[src/rtl/clear_global_lvl_states_pkg.sv]
// rtl/clear_global_lvl_states_pkg.sv - shared encodings and widths for the backtrack level-state clear path
package clear_global_lvl_states_pkg;

  localparam int DEF_WIDTH_LVL              = 16;
  localparam int DEF_WIDTH_BIN_ID           = 10;
  localparam int DEF_WIDTH_LVL_STATES       = DEF_WIDTH_BIN_ID + 1;
  localparam int DEF_ADDR_WIDTH_LVLS_STATES = 9;

  typedef enum logic [1:0] {
    ST_IDLE  = 2'd0,
    ST_CLEAR = 2'd1,
    ST_DONE  = 2'd2
  } clr_state_e;

  typedef struct packed {
    logic [DEF_WIDTH_BIN_ID-1:0] dcd_bin;
    logic                        has_bkt;
  } lvl_state_t;

  function automatic lvl_state_t pack_lvl_state(logic [DEF_WIDTH_BIN_ID-1:0] dcd_bin, logic has_bkt);
    lvl_state_t s;
    s.dcd_bin = dcd_bin;
    s.has_bkt = has_bkt;
    return s;
  endfunction

endpackage

[src/rtl/clear_global_lvl_states.sv]
// rtl/clear_global_lvl_states.sv - zeroes lvl-states entries above the backtrack level; optional LVL_CLR_CNT_EN adds clr_cnt_o
module clear_global_lvl_states
  import clear_global_lvl_states_pkg::*;
#(
  parameter int WIDTH_LVL              = DEF_WIDTH_LVL,
  parameter int WIDTH_BIN_ID           = DEF_WIDTH_BIN_ID,
  parameter int WIDTH_LVL_STATES       = DEF_WIDTH_LVL_STATES,
  parameter int ADDR_WIDTH_LVLS_STATES = DEF_ADDR_WIDTH_LVLS_STATES
) (
  input  logic                              clk,
  input  logic                              rst,
  input  logic                              start_clear,
  input  logic [WIDTH_LVL-1:0]              cur_lvl_i,
  input  logic [WIDTH_LVL-1:0]              bkt_lvl_i,
  input  logic [WIDTH_BIN_ID-1:0]           bkt_bin_i,
  output logic                              apply_clear_o,
  output logic                              done_clear,
  output logic [WIDTH_LVL-1:0]              cur_lvl_o,
  output logic [WIDTH_BIN_ID-1:0]           load_bin_o,
  output logic                              lvl_ovf_o,
  output logic                              ram_we_ls_o,
  output logic [ADDR_WIDTH_LVLS_STATES-1:0] ram_waddr_ls_o,
  output logic [WIDTH_LVL_STATES-1:0]       ram_wdata_ls_o
`ifdef LVL_CLR_CNT_EN
  ,output logic [WIDTH_LVL-1:0]             clr_cnt_o
`endif
);

  clr_state_e                        state_q, state_d;
  logic [WIDTH_LVL-1:0]              lvl_cnt_q, lvl_cnt_d;
  logic [WIDTH_LVL-1:0]              bkt_lvl_q, bkt_lvl_d;
  logic [WIDTH_BIN_ID-1:0]           bkt_bin_q, bkt_bin_d;
  logic [WIDTH_LVL-1:0]              cur_lvl_q, cur_lvl_d;
  logic [WIDTH_BIN_ID-1:0]           load_bin_q, load_bin_d;
  logic                              ovf_q, ovf_d;
  logic                              apply_q, apply_d;
  logic                              done_q, done_d;
  logic                              we_q, we_d;
  logic [ADDR_WIDTH_LVLS_STATES-1:0] waddr_q, waddr_d;
  logic [WIDTH_LVL_STATES-1:0]       wdata_q, wdata_d;

  always_comb begin
    state_d    = state_q;
    lvl_cnt_d  = lvl_cnt_q;
    bkt_lvl_d  = bkt_lvl_q;
    bkt_bin_d  = bkt_bin_q;
    cur_lvl_d  = cur_lvl_q;
    load_bin_d = load_bin_q;
    ovf_d      = ovf_q;
    // Write strobe and mux request share one term so they never skew.
    we_d       = (state_q == ST_CLEAR);
    apply_d    = (state_q == ST_CLEAR);
    waddr_d    = (state_q == ST_CLEAR) ? lvl_cnt_q[ADDR_WIDTH_LVLS_STATES-1:0] : '0;
    wdata_d    = WIDTH_LVL_STATES'(pack_lvl_state('0, 1'b0));
    done_d     = (state_q == ST_DONE);

    case (state_q)
      ST_IDLE: begin
        if (start_clear) begin
          lvl_cnt_d = cur_lvl_i;
          bkt_lvl_d = bkt_lvl_i;
          bkt_bin_d = bkt_bin_i;
          if (|(cur_lvl_i >> ADDR_WIDTH_LVLS_STATES)) ovf_d = 1'b1;
          state_d = (cur_lvl_i > bkt_lvl_i) ? ST_CLEAR : ST_DONE;
        end
      end
      ST_CLEAR: begin
        // Stop one above the backtrack level so its has_bkt entry survives.
        if (lvl_cnt_q == bkt_lvl_q + WIDTH_LVL'(1)) state_d = ST_DONE;
        else lvl_cnt_d = lvl_cnt_q - WIDTH_LVL'(1);
      end
      ST_DONE: begin
        cur_lvl_d  = bkt_lvl_q;
        load_bin_d = bkt_bin_q;
        state_d    = ST_IDLE;
      end
      default: state_d = ST_IDLE;
    endcase
  end

  always_ff @(posedge clk) begin
    if (!rst) begin
      state_q    <= ST_IDLE;
      lvl_cnt_q  <= '0;
      bkt_lvl_q  <= '0;
      bkt_bin_q  <= '0;
      cur_lvl_q  <= '0;
      load_bin_q <= '0;
      ovf_q      <= 1'b0;
      apply_q    <= 1'b0;
      done_q     <= 1'b0;
      we_q       <= 1'b0;
      waddr_q    <= '0;
      wdata_q    <= '0;
    end else begin
      state_q    <= state_d;
      lvl_cnt_q  <= lvl_cnt_d;
      bkt_lvl_q  <= bkt_lvl_d;
      bkt_bin_q  <= bkt_bin_d;
      cur_lvl_q  <= cur_lvl_d;
      load_bin_q <= load_bin_d;
      ovf_q      <= ovf_d;
      apply_q    <= apply_d;
      done_q     <= done_d;
      we_q       <= we_d;
      waddr_q    <= waddr_d;
      wdata_q    <= wdata_d;
    end
  end

  assign apply_clear_o  = apply_q;
  assign done_clear     = done_q;
  assign cur_lvl_o      = cur_lvl_q;
  assign load_bin_o     = load_bin_q;
  assign lvl_ovf_o      = ovf_q;
  assign ram_we_ls_o    = we_q;
  assign ram_waddr_ls_o = waddr_q;
  assign ram_wdata_ls_o = wdata_q;

`ifdef LVL_CLR_CNT_EN
  logic [WIDTH_LVL-1:0] clr_cnt_q, clr_cnt_d;

  always_comb begin
    clr_cnt_d = clr_cnt_q;
    if (we_q && (clr_cnt_q != '1)) clr_cnt_d = clr_cnt_q + WIDTH_LVL'(1);
  end

  always_ff @(posedge clk) begin
    if (!rst) clr_cnt_q <= '0;
    else      clr_cnt_q <= clr_cnt_d;
  end

  assign clr_cnt_o = clr_cnt_q;
`endif

endmodule

[config.mk]
export PLATFORM = asap7
export DESIGN_NAME = clear_global_lvl_states
export DESIGN_NICKNAME = d
export VERILOG_FILES = /design/src/rtl/clear_global_lvl_states_pkg.sv /design/src/rtl/clear_global_lvl_states.sv
export SDC_FILE = /design/constraint.sdc
export NUM_CORES = 1
export LEC_CHECK = 0
export BUFFER_PORTS_ARGS = -buffer_cell BUFx4_ASAP7_75t_R
export CAP_MARGIN = 20
export CORE_MARGIN = 1.5
export CORE_UTILIZATION = 60
export CORNER = WC
export CTS_CLUSTER_SIZE = 20
export DETAILED_ROUTE_END_ITERATION = 10
export PLACE_DENSITY = 0.85
export SETUP_SLACK_MARGIN = 10.0
export SLEW_MARGIN = 20
export SYNTH_ARGS = -nofsm -noshare
export SYNTH_HDL_FRONTEND = slang
export SYNTH_SLANG_ARGS = --single-unit
export TNS_END_PERCENT = 100
[constraint.sdc]
# times in ps, capacitances in fF
create_clock -name clk -period 1110 [get_ports clk]
set_input_delay 55.5 -clock clk [delete_from_list [all_inputs] [get_ports clk]]
set_output_delay 55.5 -clock clk [all_outputs]
set_load 1 [all_outputs]
==> impl_metrics.toml, run 1 <==
[place]
place_congestion = 0.5572
post-place-cells = 696
place_hpwl_mm = 1.065
port-buffer-count = 83

[timing]
grt_setup_unrepaired = "false"
max_freq_mhz = 1414
skew_ps = 6.923
worstMarginPinSlew_ps = 239.0
finalSetupViolCount = 0
fin_crit_ps = 707.2
min_period_over_period_pct = 63.71
setup_tns_ps = 0
slew_headroom_pct = 25.32
hold_viol = 0
hold_ws_ps = 15.60
drv_slew = 0

[floorplanning]
io_pins = 95
die_y_um = 14.03
die_w_um = 14.03
die_area_um2 = 197.0
start_util_pct = 61.41
core.rowCount = 40
core_area_um2 = 119.0

[critical_path]
crit_path_start_kind = "flip-flop"
crit_path_cell_trace = "OR5x1, OR4x1, OA211x2, OR4x1, OR5x1, BUFx2, NAND2x1, AO21x1"
cp_slowest_cell = "OR5x1"
rr_startpoint = "bkt_lvl_q[0]"
worst-path-buf-inv = 1
crit_type = "reg -> reg"
crit_family = "simple AND/OR/NAND/NOR gates"
slowest_delay_ps = 120
crit_fanout = 29
required_ps = 1185
startpoint = "bkt_lvl_q[0]"
cp-end-kind = "flip-flop"
crit_arrival_ps = 782

[clock_tree]
cts_tree = "done"
clockBufferDepth = 2
cts_resized = 0
cts.clk_slew.worst_paths_ps = 40
clock_sinks = 82
cts-htree-levels = 3
cts_setup_buffers = 0
clk_latency_ps = 95
cts_hold_buf = 0
cts_buffers = 9
cts_root_buf = "BUFx4"

[routing]
wl_per_cell_um = 1.999
drtPass1Iterations = 4
wl_m3_um = 694
dr_wl_m4_um = 141
drt-initial-drc-count = 172
vias = 5079
viasPerCell = 7.143
drcViolationCount = 0
antenna_left = 0
drt_wl_total_mm = 1.421
wirelength_m2_um = 537

[synthesis]
syn_inst = 624
yosys_register_bits = 82
synth-compound-area-share_pct = 25.56
synth-xor-area-share_pct = 7.264
yosys_warnings = 1
ys_seq_area_share_pct = 32.73
synth_area_um2 = 73.06
synth_fa_ha_area_share_pct = 0.3592
synth_comb_area_leader = "compound AO/OA/AOI/OAI gates"
synth-simple-area-share_pct = 17.60
synth_cell_type_count = 36
avgSynthCellArea_um2 = 0.1171

[worst_hold_path]
hp-class = "in -> reg"
hp-start = "bkt_bin_i[9]"

[final_layout]
syn2layout_area_growth_pct = 8.282
instances_no_fill = 711
drive_above_1_share_pct = 40.10
num_antenna_cells = 0
layout.nets = 672
final_cell_mix = "92 x BUFx4, 90 x INVx1, 81 x DFFHQNx1, 64 x OA211x2, 44 x AO21x1"
final_common_cell = "BUFx4"
fillers = 623

[global_routing]
grt_start_max_net_pins = 76
grt.overflow.total = 0
grt_usage_pct = 8.780
grt_pass1_wl_mm = 2.265
grt_pass1_vias = 4709

[power]
ir_worst_vdd_v = 0.001662
leakage_nw = 978.8
power_mw = 0.2088
power.density_nw_per_um2 = 2640

[run]
maxCapViolCount = 0

[outcome]
status = "complete, no violations"
==> path summary, 6_finish.rpt <==
| check | to | depth (start not counted) | slack, ps |
|---|---|---|---|
| hold reg to reg | lvl_ovf_o | 2 | 103 |
| setup reg to reg | lvl_cnt_q[9] | 8 | 403 |
| hold / removal | bkt_bin_q[9] | 2 | 16 |
| setup / recovery | lvl_cnt_q[9] | 8 | 403 |
==> area by class of cell <==
class / instances / area, um2 / share of cell area, %
clock buffers: 13 / 2.070 / 2.617
well taps: 80 / 2.333 / 2.949
tie cells: 11 / 0.4811 / 0.6082
multi-input cells: 343 / 37.11 / 46.90
inverters: 90 / 3.937 / 4.976
flip-flops and latches: 82 / 23.93 / 30.24
clock inverters: 2 / 0.1458 / 0.1843
repair buffers: 90 / 9.113 / 11.52
==> synthesized netlist by cell type, drive strengths merged <==
master  number  area [um2]
AOI21       16       1.866
OA211       64       7.465
OAI21        1      0.1166
XOR2         8       1.283
OAI22        1      0.1458
NAND2       41       3.587
OR3         10      0.8748
AOI211       3      0.5249
XNOR2       25       4.024
DFFHQN      82       23.91
OA21        24       2.449
OA22         1      0.1458
INV         90       3.937
TIELO        1     0.04374
AO22         7      0.9185
OR4         10       1.021
MAJ          2      0.2624
OR2          5      0.4374
BUF        108       8.063
OR5          4      0.4666
NOR2        12       1.050
AO221        4      0.5832
AND5         2      0.2333
NAND3        3      0.4811
AO32         4      0.4666
NOR3         1      0.1604
AO21        44       3.849
AND3        23       2.012
AND2        19       1.720
AND4         8      0.8165
AOI22        1      0.1458
==> report_power, final <==
group          internal (mW)  total (mW)  switching (mW)
sequential            0.0803      0.0892         0.00873
combinational         0.0388      0.0666          0.0271
clock                 0.0297      0.0530          0.0232
total                  0.149       0.209          0.0591
==> flip-flops by register name, summed over array words and instances (netlist names) <==
name / cells
ram_waddr_ls_o: 9
load_bin_o: 10
ram_we_ls_o: 1
bkt_lvl_q: 16
cur_lvl_o: 16
lvl_ovf_o: 1
done_clear: 1
bkt_bin_q: 10
state_q: 2
lvl_cnt_q: 16
==> logic make-up after synthesis <==
| family | Yosys count |
|---|---|
| AO/OA/AOI/OAI | 170 |
| adder cells (fa/ha/maj) | 2 |
| flip-flops | 82 |
| XOR/XNOR | 33 |
| AND/OR/NAND/NOR | 138 |
| other | 1 |
| buffers and inverters | 198 |
==> per-stage QoR <==
stage                     utilization (%)  worst slack [ps]  area (um2)
after floorplan                         -             484.6       73.50
after global placement              64.41             425.5       76.63
after detailed placement            64.63             414.9       76.89
after CTS                           66.50             407.7       79.11
after global routing                66.50             389.6       79.11
final                               66.50             402.8       79.11
==> metal layers <==
metal	track usage (%)	part of all wire, %	vias to the layer above
M1	-	-	2024
M2	20.13	38	2668
M3	17.16	49	330
M4	2.819	9.9	57
M5	2.688	3.4	0
M6	0	0	0
M7	0	0	-
(Power assumes the default switching activity.)
==> inputs of run 2 (changes only) <==
Settings changed: ABC_AREA from default to 1, CORE_UTILIZATION 60 to 58, PLACE_DENSITY 0.85 to 0.83.
Clock period 1110 ps to 710 ps, I/O delays scaled along.
==> run 2 against run 1 <==
Critical path type unchanged. Critical path depth is 4 higher. Highest routed layer unchanged. Utilization is 2.1 points higher. Register-to-register slack worse by 290 ps. Clock skew is 0.89 ps lower. Non-clock buffer count is 25 higher. Synthesized cell count is 0.96% lower. Via count is 3.2% higher. Critical endpoint is now state_q[1]. Hold slack worse by 2.4 ps. Global-route usage is 0.11 points lower.
==> impl_metrics.toml, run 2 <==
[final_layout]
layout.nets = 761
syn2layout_area_growth_pct = 15.48
instances_no_fill = 802
final_cell_mix = "122 x INVx1, 117 x OA21x2, 92 x BUFx4, 82 x DFFHQNx1, 43 x NAND2x1"
final_common_cell = "INVx1"
num_antenna_cells = 0
drive_above_1_share_pct = 43.06

[global_routing]
grt.overflow.total = 0
grt_pass1_wl_mm = 2.364
grt_start_max_net_pins = 67
grt_usage_pct = 8.666
grt_pass1_vias = 5064

[synthesis]
synth-main-ff-cell = "DFFHQNx1"
yosys_warnings = 1
synth_most_common_cell = "INVx1"
synth_top_area_cell = "DFFHQNx1"
ys_seq_area_share_pct = 32.21
avgSynthCellArea_um2 = 0.1201
synth_cell_type_count = 32
synth_area_leaders = "DFFHQNx1 32%, OA21x2 16%, INVx1 7.2%"
syn_inst = 618
yosys_register_bits = 82
synth_area_um2 = 74.24
synthTopCellsByCount = "122 x INVx1, 117 x OA21x2, 82 x DFFHQNx1"
async_reset_ff_share_pct = 0
synth_top_area_share_pct = 32.21

[routing]
dr_wl_m4_um = 114
drt_wl_total_mm = 1.451
drcViolationCount = 0
wl_m3_um = 730
drt-initial-drc-count = 69
drtPass1Iterations = 2
wirelength_m2_um = 549
antenna_left = 0
viasPerCell = 6.539
vias = 5244
wl_per_cell_um = 1.809

[worst_hold_path]
hp-class = "in -> reg"

[critical_path]
crit_path_start_kind = "flip-flop"
critPathMostFrequentCell = "NAND2x1"
cp_slowest_cell = "BUFx2"
cp-end-kind = "flip-flop"
critPathCapture = "state_q[1]"
startpoint = "bkt_lvl_q[0]"
required_ps = 782
crit_fanout = 19
crit_arrival_ps = 669
rr_startpoint = "bkt_lvl_q[0]"
r2r_end = "state_q[1]"
crit_path_cell_trace = "NOR2x2, NAND2x2, NOR2x1, AO21x1, NAND2x1, NAND2x1, NOR2x1, NAND2x1, OAI21x1, BUFx2, INVx1, NOR2x2"
ff2ff_path_depth = 12
slowest_delay_ps = 112
rrSetupSlack_ps = 114
crit_type = "reg -> reg"

[floorplanning]
die_area_um2 = 204.9
core_area_um2 = 124.9
core.rowCount = 41
io_pins = 95
die_y_um = 14.31
start_util_pct = 59.42
die_w_um = 14.31

[clock_tree]
clk_latency_ps = 93
clock_sinks = 82
cts-htree-levels = 3
cts_tree = "done"
cts_setup_buffers = 0
cts_hold_buf = 26
cts_buffers = 9
cts.clk_slew.worst_paths_ps = 37
clockBufferDepth = 2
cts_resized = 0
cts_root_buf = "BUFx4"

[power]
ir_worst_vdd_v = 0.002349
leakage_nw = 1079
power.density_nw_per_um2 = 3775

[place]
port-buffer-count = 83
place_hpwl_mm = 1.093
post-place-cells = 761
place_congestion = 0.5381

[timing]
drv_slew = 0
skew_ps = 6.030
slew_headroom_pct = 37.22
worstMarginPinSlew_ps = 200.9
min_period_over_period_pct = 83.96
finalSetupViolCount = 0
fin_crit_ps = 596.1
setup_tns_ps = 0
grt_setup_unrepaired = "false"
hold_viol = 0
max_freq_mhz = 1678

[run]
maxCapViolCount = 0

[outcome]
status = "complete, no violations"
==> run 2: cell types whose count changed after synthesis, sizes merged, moves of 9 or more <==
| cell | delta |
|---|---|
| AND2 | -11 |
| BUF | -70 |
| INV | +34 |
| XNOR2 | -13 |
| NAND3 | +23 |
| OA21 | +93 |
| OA211 | -63 |
| OR3 | -9 |
| OAI21 | +9 |
| NOR2 | +30 |
| AO21 | -18 |
| XOR2 | +15 |
| OR4 | -9 |
==> run 2: final cells by class <==
class,count,area [um2]
tie cells,11,0.4811
inverters,124,5.453
multi-input cells,373,40.81
well taps,82,2.391
flip-flops and latches,82,23.91
clock buffers,15,1.881
repair buffers,115,10.80
fillers,658,39.21
==> run 2: kinds of logic (layout without fill, tap and decap cells) <==
group | Yosys count | after routing | share of synthesized area (%)
adder cells (fa/ha/maj) | 5 | 5 | 0.8837
AO/OA/AOI/OAI | 181 | 181 | 25.26
flip-flops | 82 | 82 | 32.21
other | 1 | 11 | 0.05892
XOR/XNOR | 35 | 35 | 7.581
buffers and inverters | 162 | 254 | 12.77
AND/OR/NAND/NOR | 152 | 152 | 21.25
==> run 2: worst min-delay path by stage <==
| stage | startpoint | to | slack (ps) | cells after the start |
|---|---|---|---|---|
| final | bkt_bin_i[2] | bkt_bin_q[2] | 13 | 3 |
| after global routing | bkt_bin_i[2] | bkt_bin_q[2] | 6 | 3 |
| after floorplan | bkt_bin_i[0] | bkt_bin_q[0] | 53 | 1 |
| after CTS | bkt_bin_i[2] | bkt_bin_q[2] | 11 | 3 |
| after global placement | bkt_bin_i[8] | bkt_bin_q[8] | 90 | 2 |
| after detailed placement | bkt_bin_i[1] | bkt_bin_q[1] | 90 | 2 |
==> run 2: power by group <==
group / leakage (nW) / switching, mW / internal, mW
logic: 824 / 0.0558 / 0.0597
clock network: 33.7 / 0.0341 / 0.0384
registers: 222 / 0.00904 / 0.126
==> run 2: layer usage <==
metal  global-route usage, %  share of wire, %
M7                         0                 0
M6                         0                 0
M5                     3.009               3.9
M4                     2.244               7.9
M3                     18.13                50
M2                     18.64                38
==> run 2: metrics by stage <==
step / hold WS [ps] / utilization (%) / power [mW] / setup slack, ps / cell area, um2
after floorplan: 52.64 / - / 0.2357 / 200.2 / 74.68
after detailed placement: 90.29 / 65.60 / 0.2532 / 118.4 / 81.95
final: 13.19 / 68.62 / 0.3237 / 113.9 / 85.73
after global placement: 90.29 / 65.60 / 0.2515 / 128.1 / 81.95
after global routing: 5.534 / 68.62 / 0.3343 / 94.05 / 85.73
after CTS: 11.05 / 68.62 / 0.3248 / 115.0 / 85.73
==> run 2: critical path, delay by kind of cell (launching register included) <==
kind	cells	cell delay [ps]
flip-flops	1	105
AO/OA/AOI/OAI	2	76
AND/OR/NAND/NOR	8	226
buffers and inverters	2	164
==> inputs of run 3 (changes only) <==
Clock period 710 ps to 584 ps, I/O delays scaled along.
==> run 3 against run 2 <==
First-iteration DRC count increased by 7.2%. Setup slack got worse by 89 ps. Via count increased by 0.88%. Clock power increased by 61%. Fmax increased by 6.7%. Critical path type unchanged. Highest routed layer unchanged.
==> impl_metrics.toml, run 3 (synthesis gave the netlist of run 2 again) <==
[outcome]
status = "complete, no violations"

[power]
ir_worst_vdd_v = 0.003553
leakage_nw = 1113
power_mw = 0.4233
power.density_nw_per_um2 = 4836

[global_routing]
grt.overflow.total = 0
grt_start_max_net_pins = 67
grt_pass1_vias = 4981
grt_pass1_wl_mm = 2.329
grt_usage_pct = 8.611

[timing]
setup_tns_ps = 0
hold_viol = 0
slew_headroom_pct = 38.54
min_period_over_period_pct = 95.70
fin_crit_ps = 558.9
finalSetupViolCount = 0
drv_slew = 0
setup_slack_ps = 25.11
hold_ws_ps = 6.067
grt_setup_unrepaired = "false"
worstMarginPinSlew_ps = 196.7
max_freq_mhz = 1789
skew_ps = 6.857

[final_layout]
instances_no_fill = 815
final_util_pct = 70.05
final_cell_mix = "122 x INVx1, 117 x OA21x2, 92 x BUFx4, 82 x DFFHQNx1"
fillers = 638
num_antenna_cells = 0
final_common_cell = "INVx1"
layout.nets = 774
syn2layout_area_growth_pct = 17.89
drive_above_1_share_pct = 44.07
final_area_um2 = 87.52

[floorplanning]
start_util_pct = 59.42
io_pins = 95
core_area_um2 = 124.9
die_w_um = 14.31
die_area_um2 = 204.9
core.rowCount = 41
die_y_um = 14.31

[place]
place_congestion = 0.5388
postPlaceCellArea_um2 = 82.09
port-buffer-count = 83
place_hpwl_mm = 1.101
post-place-cells = 762
dp_slack_ps = 36.32

[critical_path]
rr_startpoint = "bkt_lvl_q[0]"
slowest_delay_ps = 105
worst-path-buf-inv = 0
critPathMostFrequentCell = "NAND2x1"
crit_fanout = 15
r2r_end = "lvl_cnt_q[0]"
crit_arrival_ps = 626
ff2ff_path_depth = 12
rrSetupSlack_ps = 25
cp-end-kind = "flip-flop"
cp_slowest_cell = "DFFHQNx1"
crit_family = "simple AND/OR/NAND/NOR gates"
crit_path_cell_trace = "NOR2x2, NAND2x2, NOR2x2, NAND2x1, XOR2x2, NAND2x1, NOR2x1, NAND2x1, OAI21x1, NAND2x2, NAND2x1, AOI21x1"
required_ps = 651
crit_type = "reg -> reg"
crit_path_start_kind = "flip-flop"

[clock_tree]
cts-htree-levels = 3
clockBufferDepth = 2
clk_latency_ps = 96
cts_tree = "done"
cts_hold_buf = 26
cts.clk_slew.worst_paths_ps = 37
cts_root_buf = "BUFx4"
clock_sinks = 82
cts_setup_buffers = 0
cts_resized = 0
cts_buffers = 9

[routing]
drcViolationCount = 0
wl_m3_um = 750
drtPass1Iterations = 5
drt-initial-drc-count = 74
antenna_left = 0
drt_wl_total_mm = 1.471
wl_per_cell_um = 1.805
dr_wl_m4_um = 117
wirelength_m2_um = 537
vias = 5290
viasPerCell = 6.491

[run]
maxCapViolCount = 0

[worst_hold_path]
min_path_cells = 3
holdPathEnd = "bkt_bin_q[0]"
hp-class = "in -> reg"
hp-start = "bkt_bin_i[0]"
-- run 3: cell count changes in the layout (fill, tap and decap cells not counted), sizes merged --
cell,delta
BUF,+13
-- run 3: cell type report --
| type | count | area, um2 | area share (%) |
|---|---|---|---|
| multi-input cells | 373 | 40.81 | 46.63 |
| clock buffers | 15 | 2.668 | 3.048 |
| repair buffers | 128 | 11.81 | 13.49 |
| tie cells | 11 | 0.4811 | 0.5497 |
| well taps | 82 | 2.391 | 2.732 |
| flip-flops and latches | 82 | 23.91 | 27.32 |
| inverters | 124 | 5.453 | 6.230 |
-- run 3: layer usage --
metal / vias to the layer above / global-route usage, % / part of all wire [%]
M7: - / 0 / 0
M4: 73 / 2.663 / 8.0
M3: 275 / 17.89 / 51
M1: 2149 / - / -
M5: 0 / 3.108 / 4.4
M2: 2793 / 18.17 / 37
M6: 0 / 0 / 0
-- run 3: how the worst max path moves through the flow --
stage | slack (ps) | depth (start not counted) | startpoint | to
after global routing | 11 | 13 | bkt_lvl_q[0] | lvl_cnt_q[15]
after CTS | 32 | 13 | bkt_lvl_q[0] | lvl_cnt_q[15]
after detailed placement | 36 | 13 | bkt_lvl_q[0] | lvl_cnt_q[15]
final | 25 | 12 | bkt_lvl_q[0] | lvl_cnt_q[0]
after floorplan | 74 | 13 | bkt_lvl_q[0] | lvl_cnt_q[1]
after global placement | 51 | 13 | bkt_lvl_q[0] | lvl_cnt_q[15]
-- run 3: worst register-to-register path, delay by kind of cell, from the launching register on --
kind                      cells  stage delay, ps
and+or+nand+nor               9             331
DFF                           1             105
AOI/OAI and AO/OA             2              51
xor gates and xnor gates      1              46
-- run 3: report_power, final --
group	total, mW	internal, mW	switching, mW
sequential	0.164	0.153	0.0109
combinational	0.142	0.0736	0.0680
clock	0.117	0.0723	0.0448
total	0.423	0.299	0.124
